**config.mk**
```make
export PLATFORM = ihp-sg13g2
export DESIGN_NAME = uart_receiver
export DESIGN_NICKNAME = d
export VERILOG_FILES = /design/src/rtl/uart_pkg.sv /design/src/rtl/uart_sync.sv /design/src/rtl/uart_receiver.sv
export SDC_FILE = /design/constraint.sdc
export NUM_CORES = 1
export LEC_CHECK = 0
export ABC_AREA = 1
export BUFFER_PORTS_ARGS = -buffer_cell sg13g2_buf_2
export CELL_PAD_IN_SITES_DETAIL_PLACEMENT = 1
export CELL_PAD_IN_SITES_GLOBAL_PLACEMENT = 2
export CORE_MARGIN = 20
export CORE_UTILIZATION = 35
export DETAILED_ROUTE_END_ITERATION = 8
export PLACE_DENSITY_LB_ADDON = 0.05
export SLEW_MARGIN = 40
export SYNTH_ARGS = -nofsm -noshare
export SYNTH_HDL_FRONTEND = slang
export SYNTH_SLANG_ARGS = --single-unit
```
**constraint.sdc**
```tcl
create_clock -name clk -period 1.45 [get_ports clk]
set_clock_uncertainty 0.15 [all_clocks]
set_input_delay 0.145 -clock clk [delete_from_list [all_inputs] [get_ports clk]]
set_output_delay 0.145 -clock clk [all_outputs]
set_load 0.02 [all_outputs]
```
**src/rtl/uart_pkg.sv**
```systemverilog
// rtl/uart_pkg.sv - shared UART types and default line parameters
package uart_pkg;

    localparam int DEFAULT_CLK_FREQ  = 50_000_000;
    localparam int DEFAULT_BAUD_RATE = 1_000_000;
    localparam int DATA_BITS         = 8;

    typedef enum logic [1:0] {
        IDLE,
        START,
        DATA,
        STOP
    } rx_state_t;

endpackage

```
**src/rtl/uart_sync.sv**
```systemverilog
// rtl/uart_sync.sv - two-flop synchronizer, both stages reset to the idle-high level
module uart_sync (
    input  logic clk,
    input  logic reset,
    input  logic d,
    output logic q
);

    logic meta;

    always_ff @(posedge clk or posedge reset) begin
        if (reset) begin
            meta <= 1'b1;
            q    <= 1'b1;
        end else begin
            meta <= d;
            q    <= meta;
        end
    end

endmodule

```
**src/rtl/uart_receiver.sv**
```systemverilog
// rtl/uart_receiver.sv - 8N1 UART receive stage with valid/ready byte port
module uart_receiver
    import uart_pkg::*;
#(
    parameter int clk_freq    = DEFAULT_CLK_FREQ,
    parameter int baud_rate   = DEFAULT_BAUD_RATE,
    parameter int div_counter = clk_freq / baud_rate,
    parameter int half_div    = div_counter / 2
) (
    input  logic                 clk,
    input  logic                 reset,
    input  logic                 RxD,
    output logic [DATA_BITS-1:0] RxData,
    output logic                 rx_valid,
    input  logic                 rx_ready,
    output logic                 frame_error,
    output logic                 overrun,
    output logic                 busy
);

    localparam int              CNT_W     = $clog2(div_counter);
    localparam logic [CNT_W-1:0] DIV_LAST  = CNT_W'(div_counter - 1);
    localparam logic [CNT_W-1:0] HALF_LAST = CNT_W'(half_div - 1);
    localparam logic [2:0]       LAST_BIT  = 3'(DATA_BITS - 1);

    rx_state_t            state;
    logic [CNT_W-1:0]     cnt;
    logic [2:0]           bit_index;
    logic [DATA_BITS-1:0] shift;
    logic                 armed;
    logic [1:0]           fill;
    logic                 rx_s;

    uart_sync u_rx_sync (
        .clk   (clk),
        .reset (reset),
        .d     (RxD),
        .q     (rx_s)
    );

    assign busy = (state != IDLE);

    // The synchronizer's reset-to-1 contents are not evidence of an idle line,
    // so arming waits until fill shows both stages carry real RxD samples.
    always_ff @(posedge clk or posedge reset) begin
        if (reset) begin
            state       <= IDLE;
            cnt         <= '0;
            bit_index   <= '0;
            shift       <= '0;
            armed       <= 1'b0;
            fill        <= 2'b00;
            RxData      <= '0;
            rx_valid    <= 1'b0;
            frame_error <= 1'b0;
            overrun     <= 1'b0;
        end else begin
            frame_error <= 1'b0;
            overrun     <= 1'b0;
            fill        <= {fill[0], 1'b1};
            if (fill[1] && rx_s)
                armed <= 1'b1;
            if (rx_valid && rx_ready)
                rx_valid <= 1'b0;

            case (state)
                IDLE: begin
                    if (armed && !rx_s) begin
                        state <= START;
                        cnt   <= '0;
                    end
                end
                START: begin
                    if (cnt == HALF_LAST) begin
                        cnt <= '0;
                        if (!rx_s) begin
                            state     <= DATA;
                            bit_index <= '0;
                        end else begin
                            state <= IDLE;
                        end
                    end else begin
                        cnt <= cnt + 1'b1;
                    end
                end
                DATA: begin
                    if (cnt == DIV_LAST) begin
                        cnt              <= '0;
                        shift[bit_index] <= rx_s;
                        if (bit_index == LAST_BIT)
                            state <= STOP;
                        else
                            bit_index <= bit_index + 3'd1;
                    end else begin
                        cnt <= cnt + 1'b1;
                    end
                end
                STOP: begin
                    if (cnt == DIV_LAST) begin
                        cnt   <= '0;
                        state <= IDLE;
                        // A new byte may replace the held one only if it is leaving this cycle.
                        if (!rx_s) begin
                            frame_error <= 1'b1;
                        end else if (!rx_valid || rx_ready) begin
                            RxData   <= shift;
                            rx_valid <= 1'b1;
                        end else begin
                            overrun <= 1'b1;
                        end
                    end else begin
                        cnt <= cnt + 1'b1;
                    end
                end
                default: state <= IDLE;
            endcase
        end
    end

endmodule

```
Yosys cells after proc, flatten, opt, wreduce, memory -nomap -nowiden

Index checks and enable logic that the tools add are counted.
W data, S select, Z words.

Bits in registers: 35
Word-level logic and storage cells: 75
Output and inout bits: 12

Magnitude comparators: 2
Equal/unequal tests: 13
Reductions and logical operators: 15
$add $sub $neg: 2
Multiplexer cells: 31

Operators with widths:

| operator              | count |
|---|---|
| $mux W6               | 3 |
| $pmux W6 S3           | 1 |
| $ne A2 B2 Y1 const B  | 7 |
| $mux W1               | 13 |
| $mux W2               | 6 |
| $mux W3               | 4 |
| $reduce_and A5 Y1     | 2 |
| $bwmux W8             | 1 |
| $pmux W2 S4           | 1 |
| $add A6 B1 Y6 const B | 1 |
| $eq A6 B5 Y1 const B  | 1 |
| $eq A6 B6 Y1 const B  | 1 |
| $pmux W3 S2           | 1 |
| $eq A2 B2 Y1 const B  | 2 |
| $logic_and A1 B1 Y1   | 4 |
| $lt A3 B4 Y1 const B  | 1 |
| $reduce_and A4 Y1     | 1 |
| $reduce_bool A2 Y1    | 2 |
| $add A3 B1 Y3 const B | 1 |
| $demux W1 S3          | 1 |
| $eq A3 B3 Y1 const B  | 1 |
| $ge A3 B1 Y1 const B  | 1 |
| $eq A2 B1 Y1 const B  | 1 |
| $logic_not A1 Y1      | 2 |
| 4 further kinds       | 4 |

Logic depth before layout (Yosys ltp)

Gate-level depths: netlist (run 1).

Word-level depth: 6
Gate-level depth with buffers: 9

Modules after synthesis

Synthesis (run 1) repeated with hierarchy kept, for this count alone.

Cell total of the unflattened synthesis: 196
Area total of the unflattened synthesis: 3024.6 um^2

By module, submodules not included:

| module        | area each (um^2) | cells each | instances | sequential area each (um^2) |
|---|---|---|---|---|
| uart_receiver | 2904.8           | 191        | 1         | 1616.6 |
| uart_sync     | 119.8            | 5          | 1         | 98.0 |

Worst setup path before layout (run 1)

Ideal clock, no wire load.

Path kind: register -> register
Start point: register cnt[0]
End point: register shift[6]
Setup slack: 0.406 ns
Data required time: 1.182 ns
Clock period less this slack: 1.044 ns
Stages on the path, launching flop included: 7
Arrival: 0.776 ns
Cells stage by stage: dfrbpq_1 -> nand2_1 -> nor2_2 -> nand3_1 -> nor2_2 -> nand3b_1 -> nand2_1

Word-level cells in the longest chain between the ends: 2

Ends and longest elaborated chain:

| element                         | line                 | RTL |
|---|---|---|
| from (decl)                     | uart_receiver.sv:27  | `logic [CNT_W-1:0] cnt;` |
| from (signal assigned)          | uart_receiver.sv:83  | `cnt <= cnt + 1'b1;` |
| from (signal assigned)          | uart_receiver.sv:95  | `cnt <= cnt + 1'b1;` |
| from (signal assigned)          | uart_receiver.sv:112 | `cnt <= cnt + 1'b1;` |
| $eq A6 B6 Y1                    | uart_receiver.sv:87  | `if (cnt == DIV_LAST) begin` |
| $reduce_and A2 Y1 (no line)     | -                    |  |
| to (signal, indexed assignment) | uart_receiver.sv:89  | `shift[bit_index] <= rx_s;` |
| to (decl)                       | uart_receiver.sv:29  | `logic [DATA_BITS-1:0] shift;` |

Every way passes these cells.
A chain may end at the register's enable or synchronous reset.

Worst setup path after layout (run 1)

Start point: register state[1]
End point: register shift[0]

Word-level cells in the longest chain between the ends: 2

Ends and longest elaborated chain:

| element                     | line                | RTL |
|---|---|---|
| from (decl)                 | uart_receiver.sv:26 | `rx_state_t state;` |
| from (signal assigned)      | uart_receiver.sv:47 | `state <= IDLE;` |
| from (signal assigned)      | uart_receiver.sv:69 | `state <= START;` |
| from (signal assigned)      | uart_receiver.sv:77 | `state <= DATA;` |
| $eq A2 B2 Y1                | uart_receiver.sv:66 | `case (state)` |
| $reduce_and A2 Y1 (no line) | -                   |  |

Every way passes these cells.

==> results of run 1 <==
## routing by layer
| layer | part of all wire [%] | track usage, % | vias to the layer above | wire, microns |
|---|---|---|---|---|
| Metal5 | 0 | 0 | - | 0 |
| Metal4 | 0.55 | 0 | 0 | 29 |
| Metal3 | 47 | 7.56 | 8 | 2460 |
| Metal2 | 52 | 11.0 | 609 | 2750 |
| Metal1 | - | - | 726 | - |
## registers in the layout (all words and copies together), names as in the netlist
signal and count:
RxData 8, fill 2, cnt 6, u_rx_sync.q 1, armed 1, shift 8, rx_valid 1, frame_error 1
overrun 1, state 2, u_rx_sync.meta 1, bit_index 3
## worst min-delay path by stage
stage                              to  slack, ps  cells after the start
after floorplan               fill[1]         30                      0
after global placement    u_rx_sync.q         30                      0
after detailed placement  u_rx_sync.q         40                      0
after CTS                 u_rx_sync.q         50                      0
after global routing      u_rx_sync.q         60                      0
final                     u_rx_sync.q         50                      0
## per-stage QoR
step                      instance area [sq um]  total power [mW]  hold slack [ps]  instances  utilization [%]
after detailed placement                   3180              1.80             38.1        218             39.7
after global routing                       3390              2.37             57.7        235             42.3
final                                      3390              2.25             45.7        235             42.3
after global placement                     3180              1.78             34.8        218             39.7
after CTS                                  3390              2.27             48.3        235             42.3
after floorplan                            3010              1.70             33.6        195                -
## cell type report
type,instances,area (sq um),share of cell area (%)
Multi-Input combinational cell,131,1100,32.4
Clock buffer,9,131,3.85
Sequential cell,35,1710,50.6
Inverter,26,149,4.39
Tie cell,1,7.26,0.214
Clock inverter,5,27.2,0.803
Timing Repair Buffer,28,261,7.71
## logic make-up (layout without fill, tap and decap cells)
family,Yosys count,in the layout
and+or+nand+nor,112,112
DFF,35,35
buffers and inverters,28,68
AOI/OAI and AO/OA,17,17
xor gates and xnor gates,2,2
other,1,1
## power by group
part	total [mW]	switching, mW	internal [mW]
Combinational	0.337	0.216	0.121
Clock	0.468	0.231	0.237
Sequential	1.45	0.0541	1.39
## repair_timing
item                       in CTS  in global routing
hold endpoints to repair        3                  0
gates resized for setup         0                  0
hold buffers                    3                  0
setup endpoints to repair       0                  0
## cell usage in the layout, fill, tap and decap left out, types with 2 or more instances in the layout
cell type / n
nand3_1: 14
o21ai_1: 12
dfrbpq_1: 35
dlygate4sd3_1: 3
nor2_1: 22
nor2b_1: 3
buf_4: 9
nor2_2: 2
xnor2_1: 2
buf_1: 8
a21oi_1: 3
nor3_1: 5
inv_1: 29
nand2_1: 52
buf_2: 17
nand4_1: 7
nand2_2: 3
==> metrics.txt, run 1 <==
status finished, final reports clean; crit path from state[1]; Slew Limit Fails 0; compound-cell area share of the yosys netlist 5.31%; sequential share of the synthesized area 57.0%; synth cell count leaders nand2_1, dfrbpq_1, inv_1; Crit path largest cell delay 230 ps; Setup crit end shift[0]; WP buf/inv 1; type of origin of the critical path register; Synth Flop Type dfrbpq_1; Leak 276 nW; pre-CTS setup slack 175 ps; Final ANT Viol Nets 0; Clock Tree Root buf_4; most frequent CP cell nand3_1; largest net degree at the start of global routing 9; layout cell share with drive strength beyond 1 14.5%; setup tns final 0 ps; Tap Cells 0; Detailed Route Iter0 Violations 51; power per cell area 665 nW/um^2; synthesized flop and latch total 35; Die H 133 microns; H-tree depth 3; TritonCTS sink count 35; DRC 0; period utilization 86.9%; arrival time of the worst setup path 1220 ps; num ports 16; max-fanout violation count 0; post-layout net count 236; Syn Inst Count 195; Avg WL per Cell 22.3 microns; top-count cell post-synth nand2_1; std cell rows 23; Peak VDD IR 6330 uV; dominant cells by area after synthesis dfrbpq_1, nand2_1, nor2_1, inv_1, nand3_1; Setup CP Type register to register; RR Startpoint state[1]; crit path cell chain inv_1, nor2_1, nand3_1, nor2_2, nand3_1, nand2_1; Setup WS post-layout 190 ps; CP Capture Type register; achievable frequency 794 MHz; Clk Latency, worst-skew pair 230 ps; RSZ-0062 raised after global routing false; syn nets 199; WP data required 1410 ps; Hold Path Class register to register; area leader, netlist dfrbpq_1; critical-path maximum fanout 5; xor/xnor share of the synthesized area 0.965%; CTS tree built; Yosys top cell area share 57.0%; CP max-delay cell dfrbpq_1; Netlist cell types 24; drt via density 5.71; WL final 5250 microns; maxcap violations 0; chip width 133 microns; ant diodes 0; gp weighted congestion 0.487; routed vias 1343; R2R setup slack 190 ps; Clock Path Buffers 2; cell family with most CP delay simple AND/OR/NAND/NOR gates; min-delay src u_rx_sync.meta; Slew headroom 90.2%; CTS buffer count 9; multiplexer share of the synthesized area 0%; I/O Buffers 15; Tightest Pin Transition 247 ps; final period demand of the worst path 1260 ps; grt total ovfl 0; number of global-route vias before repair 1484; simple-gate portion of the synthesized area 30.3%; largest family of logic cells by synthesized area simple AND/OR/NAND/NOR gates; initial antenna violation count 0; Final Setup Violations 0; Final Hold Fails 0; synth-to-layout area growth 12.7%; Reg clk slew, reported paths 40 ps; Syn. warnings 1; stages on the worst setup path 6; post-CTS setup repair buffer count 0; r2r endpoint shift[0]; R2R depth 6; core footprint 8010 sq um; first-pass GRT wire length 8850 microns; Pre-Repair DR Iteration Count 4; area of the die 17600 sq um; GRT Total Usage 4.54%; Fillers 591; dpl hpwl 4010 microns; initial core utilization 37.5%; Synth Cell Area 3010 sq um; Mean Syn Cell Area 15.4 sq um
Power figures use the tool's default switching activity.
==> run 2, diff against run 1 <==
--- a/config.mk
+++ b/config.mk
@@ -13,6 +13,7 @@
 export CORE_UTILIZATION = 35
 export DETAILED_ROUTE_END_ITERATION = 8
 export PLACE_DENSITY_LB_ADDON = 0.05
+export REMOVE_ABC_BUFFERS = 1
 export SLEW_MARGIN = 40
 export SYNTH_ARGS = -nofsm -noshare
 export SYNTH_HDL_FRONTEND = slang
==> run 2 against run 1 <==
  * Die area is the same
  * Critical path depth grew 1
  * Combinational power is essentially flat
  * Clock power grew 2%
  * Worst hold slack gained 6.6 ps
  * Largest power group unchanged
==> metrics.txt, run 2 (synthesis results as in run 1) <==
power per cell area 669 nW/um^2; Hold Path Depth 0; WP data required 1400 ps; drt via density 5.60; chip width 133 microns; initial core utilization 37.5%; gp weighted congestion 0.480; ant diodes 0; DRC 0; Metal3 wire len 2500 microns; min-delay src u_rx_sync.meta; GRT Total Usage 4.55%; I/O Buffers 15; CTS buffer count 9; type of origin of the critical path register; Reg clk slew, reported paths 40 ps; period utilization 84.9%; Hold Path Class register to register; arrival time of the worst setup path 1180 ps; worst hold endpoint u_rx_sync.q; R2R depth 7; RR Startpoint cnt[0]; synth-to-layout area growth 12.6%; num ports 16; Detailed Route Iter0 Violations 58; Final Setup Violations 0; max-fanout violation count 0; achievable frequency 812 MHz; R2R setup slack 220 ps; number of global-route vias before repair 1448; core footprint 8010 sq um; Metal4 routed WL 9 microns; TritonCTS sink count 35; largest net degree at the start of global routing 9; first-pass GRT wire length 8810 microns; Regs by FF count RxData: 8 flops, shift: 8 flops, cnt: 6 flops; post-layout net count 235; Setup WS post-layout 219 ps; H-tree depth 3; Avg WL per Cell 23.1 microns; dpl hpwl 4150 microns; Slew Limit Fails 0; CTS tree built; Slew headroom 90.7%; pre-CTS setup slack 222 ps; Final Hold Fails 0; area of the die 17600 sq um; Final ANT Viol Nets 0; Pre-Repair DR Iteration Count 3; Setup CP Type register to register; Tightest Pin Transition 232 ps; initial antenna violation count 0; setup tns final 0 ps; layout cell share with drive strength beyond 1 14.5%; most frequent cells in the layout nand2_1, dfrbpq_1, inv_1; grt total ovfl 0; status finished, final reports clean; critical-path maximum fanout 8; Clk Latency, worst-skew pair 230 ps; routed vias 1310; crit path from cnt[0]; commonest non-fill, non-tap cell in the layout nand2_1; Leak 281 nW; post-cts resize count 0; Clock Tree Root buf_4; CP Capture Type register; WL final 5410 microns; Peak VDD IR 8270 uV; r2r endpoint RxData[1]; Tap Cells 0; final period demand of the worst path 1230 ps; std cell rows 23; Clock Path Buffers 2; RSZ-0062 raised after global routing false; Metal2 Routed Length 2900 microns; Die H 133 microns; maxcap violations 0
[run 2: metrics by stage]
| stage | util (%) | total power, mW | area, sq um | instances | hold slack [ps] |
|---|---|---|---|---|---|
| CTS | 42.3 | 2.29 | 3390 | 234 | 56.1 |
| global route | 42.3 | 2.38 | 3390 | 234 | 58.7 |
| global placement | 39.9 | 1.79 | 3200 | 218 | 38.1 |
| finish | 42.3 | 2.27 | 3390 | 234 | 52.4 |
| detailed placement | 39.9 | 1.80 | 3200 | 218 | 44.5 |
| floorplan | - | 1.70 | 2970 | 193 | 33.6 |
[run 2: power breakdown]
part | total [mW] | switching (mW) | internal, mW
logic | 0.338 | 0.216 | 0.122
registers | 1.45 | 0.0563 | 1.39
clock network | 0.479 | 0.241 | 0.238
total | 2.27 | 0.513 | 1.75
[run 2: cell type report]
type	instances	area [sq um]
inverter	26	149
clock inverter	5	27.2
timing repair buffer	27	259
clock buffer	9	131
multi-input combinational	131	1100
fill	572	4620
sequential	35	1710
tie	1	7.26
[run 2: critical path: stages, from the launching register on]
cell and delay, ps:
dfrbpq_1 240, nand2_1 90, nor2_2 100, nand2_2 80, nor2b_2 90, nand2_2 80
buf_1 160, o21ai_1 100
[run 2: worst max path at each step]
stage,slack [ps],cells after the start,end
finish,220,7,RxData[1]
global route,80,7,shift[2]
CTS,210,7,shift[0]
detailed placement,220,7,shift[0]
global placement,230,7,RxData[4]
floorplan,340,1,RxData[0]
[run 2: metal layers]
metal   up-vias  GRT usage (%)  part of all wire, %
Metal5        -              0                    0
Metal3        4           7.40                   46
Metal4        0              0                 0.17
Metal1      722              -                    -
Metal2      584           11.3                   54
[run 2: timing repair]
action | CTS | global route
hold buffers | 2 | 0
setup endpoints to repair | 0 | 0
setup buffers | 0 | 0
hold endpoints to repair | 3 | 0
==> run 3, diff against run 2 <==
--- a/config.mk
+++ b/config.mk
@@ -5,7 +5,7 @@
 export SDC_FILE = /design/constraint.sdc
 export NUM_CORES = 1
 export LEC_CHECK = 0
-export ABC_AREA = 1
+export ABC_AREA = 0
 export BUFFER_PORTS_ARGS = -buffer_cell sg13g2_buf_2
 export CELL_PAD_IN_SITES_DETAIL_PLACEMENT = 1
 export CELL_PAD_IN_SITES_GLOBAL_PLACEMENT = 2
==> constraint.sdc (replaced) <==
create_clock -name clk -period 1.2 [get_ports clk]
set_clock_uncertainty 0.15 [all_clocks]
set_input_delay 0.12 -clock clk [delete_from_list [all_inputs] [get_ports clk]]
set_output_delay 0.12 -clock clk [all_outputs]
set_load 0.02 [all_outputs]
==> run 3 against run 2 <==
  * Register-to-register slack got worse by 190 ps
  * Worst setup slack got worse by 190 ps
  * Routed wire length decreased by 0.65%
  * Cell count decreased by 12%
  * Flip-flop and latch count unchanged
  * Largest power group unchanged
==> metrics.txt, run 3 <==
GR Util Metal2 10.5%; R2R setup slack 30 ps; Yosys top cell area share 58.1%; chip width 132 microns; drt via density 6.07; dpl hpwl 3990 microns; grt total ovfl 0; area of the die 17400 sq um; Slew Limit Fails 0; Clk Latency, worst-skew pair 220 ps; Netlist cell types 30; Cell Int Power 2.27 mW; maxcap violations 0; Syn Inst Count 145; Pre-Repair DR Iteration Count 4; arrival time of the worst setup path 1130 ps; TritonCTS sink count 35; synthesized flop and latch total 35; Tightest Pin Transition 245 ps; sequential share of the synthesized area 58.1%; busiest grt layer Metal2; RSZ-0062 raised after global routing true; r2r endpoint shift[7]; Clock Tree Root buf_4; top-count cell post-synth dfrbpq_1; net switching power 0.629 mW; first-pass GRT wire length 8320 microns; Regs by FF count RxData: 8 flops, shift: 8 flops, cnt: 6 flops; Metal4 Use GR 0%; fin area 3560 sq um; Reg clk slew, reported paths 40 ps; final period demand of the worst path 1170 ps; number of global-route vias before repair 1355; largest net degree at the start of global routing 9; commonest non-fill, non-tap cell in the layout dfrbpq_1; layout cell share with drive strength beyond 1 23.3%; WL final 5380 microns; Final ANT Viol Nets 0; status finished, final reports clean; Detailed Route Iter0 Violations 49; synth-to-layout area growth 20.7%; Slew headroom 90.2%; CTS buffer count 9; DRC 0; power per cell area 813 nW/um^2; core footprint 7930 sq um; period utilization 97.9%; Seq pwr share 60.7%; power after layout 2.90 mW; Sw Share 21.7%; Die H 132 microns; combinational share of power 19.8%; post-layout net count 207; Final Hold Fails 0; std cell rows 23; type of origin of the critical path register; Mean Syn Cell Area 20.3 sq um; Avg WL per Cell 26.1 microns; setup tns final 0 ps; num ports 16; Final Setup Violations 0; Syn. warnings 1; CP Capture Type register; Clock Path Buffers 2; R2R depth 5; most frequent cells in the layout dfrbpq_1, buf_1, buf_2; CTS tree built; ant diodes 0; Peak VDD IR 6650 uV; Clk pwr share 19.5%; Tap Cells 0; area leader, netlist dfrbpq_1; placed inst area 3270 sq um; Metal3 Usage GRT 7.57%; gp weighted congestion 0.469; I/O Buffers 15; Synth Cell Area 2950 sq um; Hold Path Class input pin to async pin; routed vias 1251; achievable frequency 851 MHz; synth cell count leaders dfrbpq_1, mux2_1, a21oi_1; Synth Flop Type dfrbpq_1; dominant cells by area after synthesis dfrbpq_1, mux2_1, a21oi_1, o21ai_1, nand4_1; WP data required 1160 ps; Leak 272 nW; GRT Total Usage 4.43%; H-tree depth 3; Setup CP Type register to register; RR Startpoint cnt[4]; initial antenna violation count 0; max-fanout violation count 0; initial core utilization 37.2%; critical-path maximum fanout 6
## run 3: cell types whose count changed after synthesis, sizes merged, moves of 3 or more
cell | previous run | this run
nand3 | 14 | 6
a21oi | 3 | 9
and4 | 0 | 3
nand2b | 1 | 6
nand2 | 55 | 6
o21ai | 12 | 8
inv | 26 | 8
nor4 | 0 | 4
buf | 2 | 8
or3 | 0 | 4
mux2 | 0 | 17
nor2 | 24 | 3
## run 3: layout make-up
class,count,area [sq um]
clock inverter,5,27.2
timing repair buffer,55,510
clock buffer,9,131
tie,1,7.26
fill,544,4370
inverter,8,45.4
multi-input combinational,93,1120
sequential,35,1710
## run 3: cells by family (layout without fill, tap and decap cells)
family	after synthesis	count (layout)	synth area share (%)
buf+inv	16	77	5.04
other cells	1	1	0.246
mux	17	17	10.5
compound gates	20	20	6.52
xor+xnor	1	1	0.492
simple gates	55	55	19.1
flops	35	35	58.1
## run 3: worst max-delay path, cell delays in order, from the launching register on
cell and delay (ps):
dfrbpq_1 190, nor2b_2 140, and4_2 230, nand4_1 110
buf_2 110, mux2_1 130
## run 3: power by group through the flow
stage                     registers, mW  clock network [mW]  logic (mW)
final                              1.76               0.565       0.572
after global routing               1.76               0.634       0.630
after CTS                          1.76               0.585       0.531
after detailed placement           1.77                   0       0.514
after global placement             1.78                   0       0.507
after floorplan                    1.83                   0       0.254
## run 3: how the worst max path moves through the flow
stage,from,to,cells past startpoint
final,cnt[4],shift[7],5
after global routing,cnt[1],cnt[4],5
after CTS,cnt[5],shift[7],4
after detailed placement,cnt[5],shift[7],4
after global placement,cnt[5],shift[7],4
after floorplan,state[1],shift[3],4
## run 3: routing by layer
metal / share of wire [%] / wire [microns]
Metal3: 49 / 2640
Metal2: 50 / 2680
Metal5: 0 / 0
Metal4: 1.1 / 60
## run 3: through the flow
stage	hold WS (ps)	std cells	setup slack, ps	utilization [%]
3_5_place_dp	38.3	187	-19.1	41.3
4_1_cts	49.7	203	-0.341	43.9
5_1_grt	45.4	206	-33.7	44.9
6_report	47.6	206	25.3	44.9
3_3_place_gp	40.8	187	-23.7	41.3
2_1_floorplan	20.8	137	-72.4	-
## run 3: timing repair
item                       in CTS  in global routing
hold endpoints to repair        3                  0
hold buffers                    2                  0
setup buffers                   0                  3
setup endpoints to repair       6                 21
pin swaps                       2                  5
gates resized for setup         4                 11
cloned                          0                  0
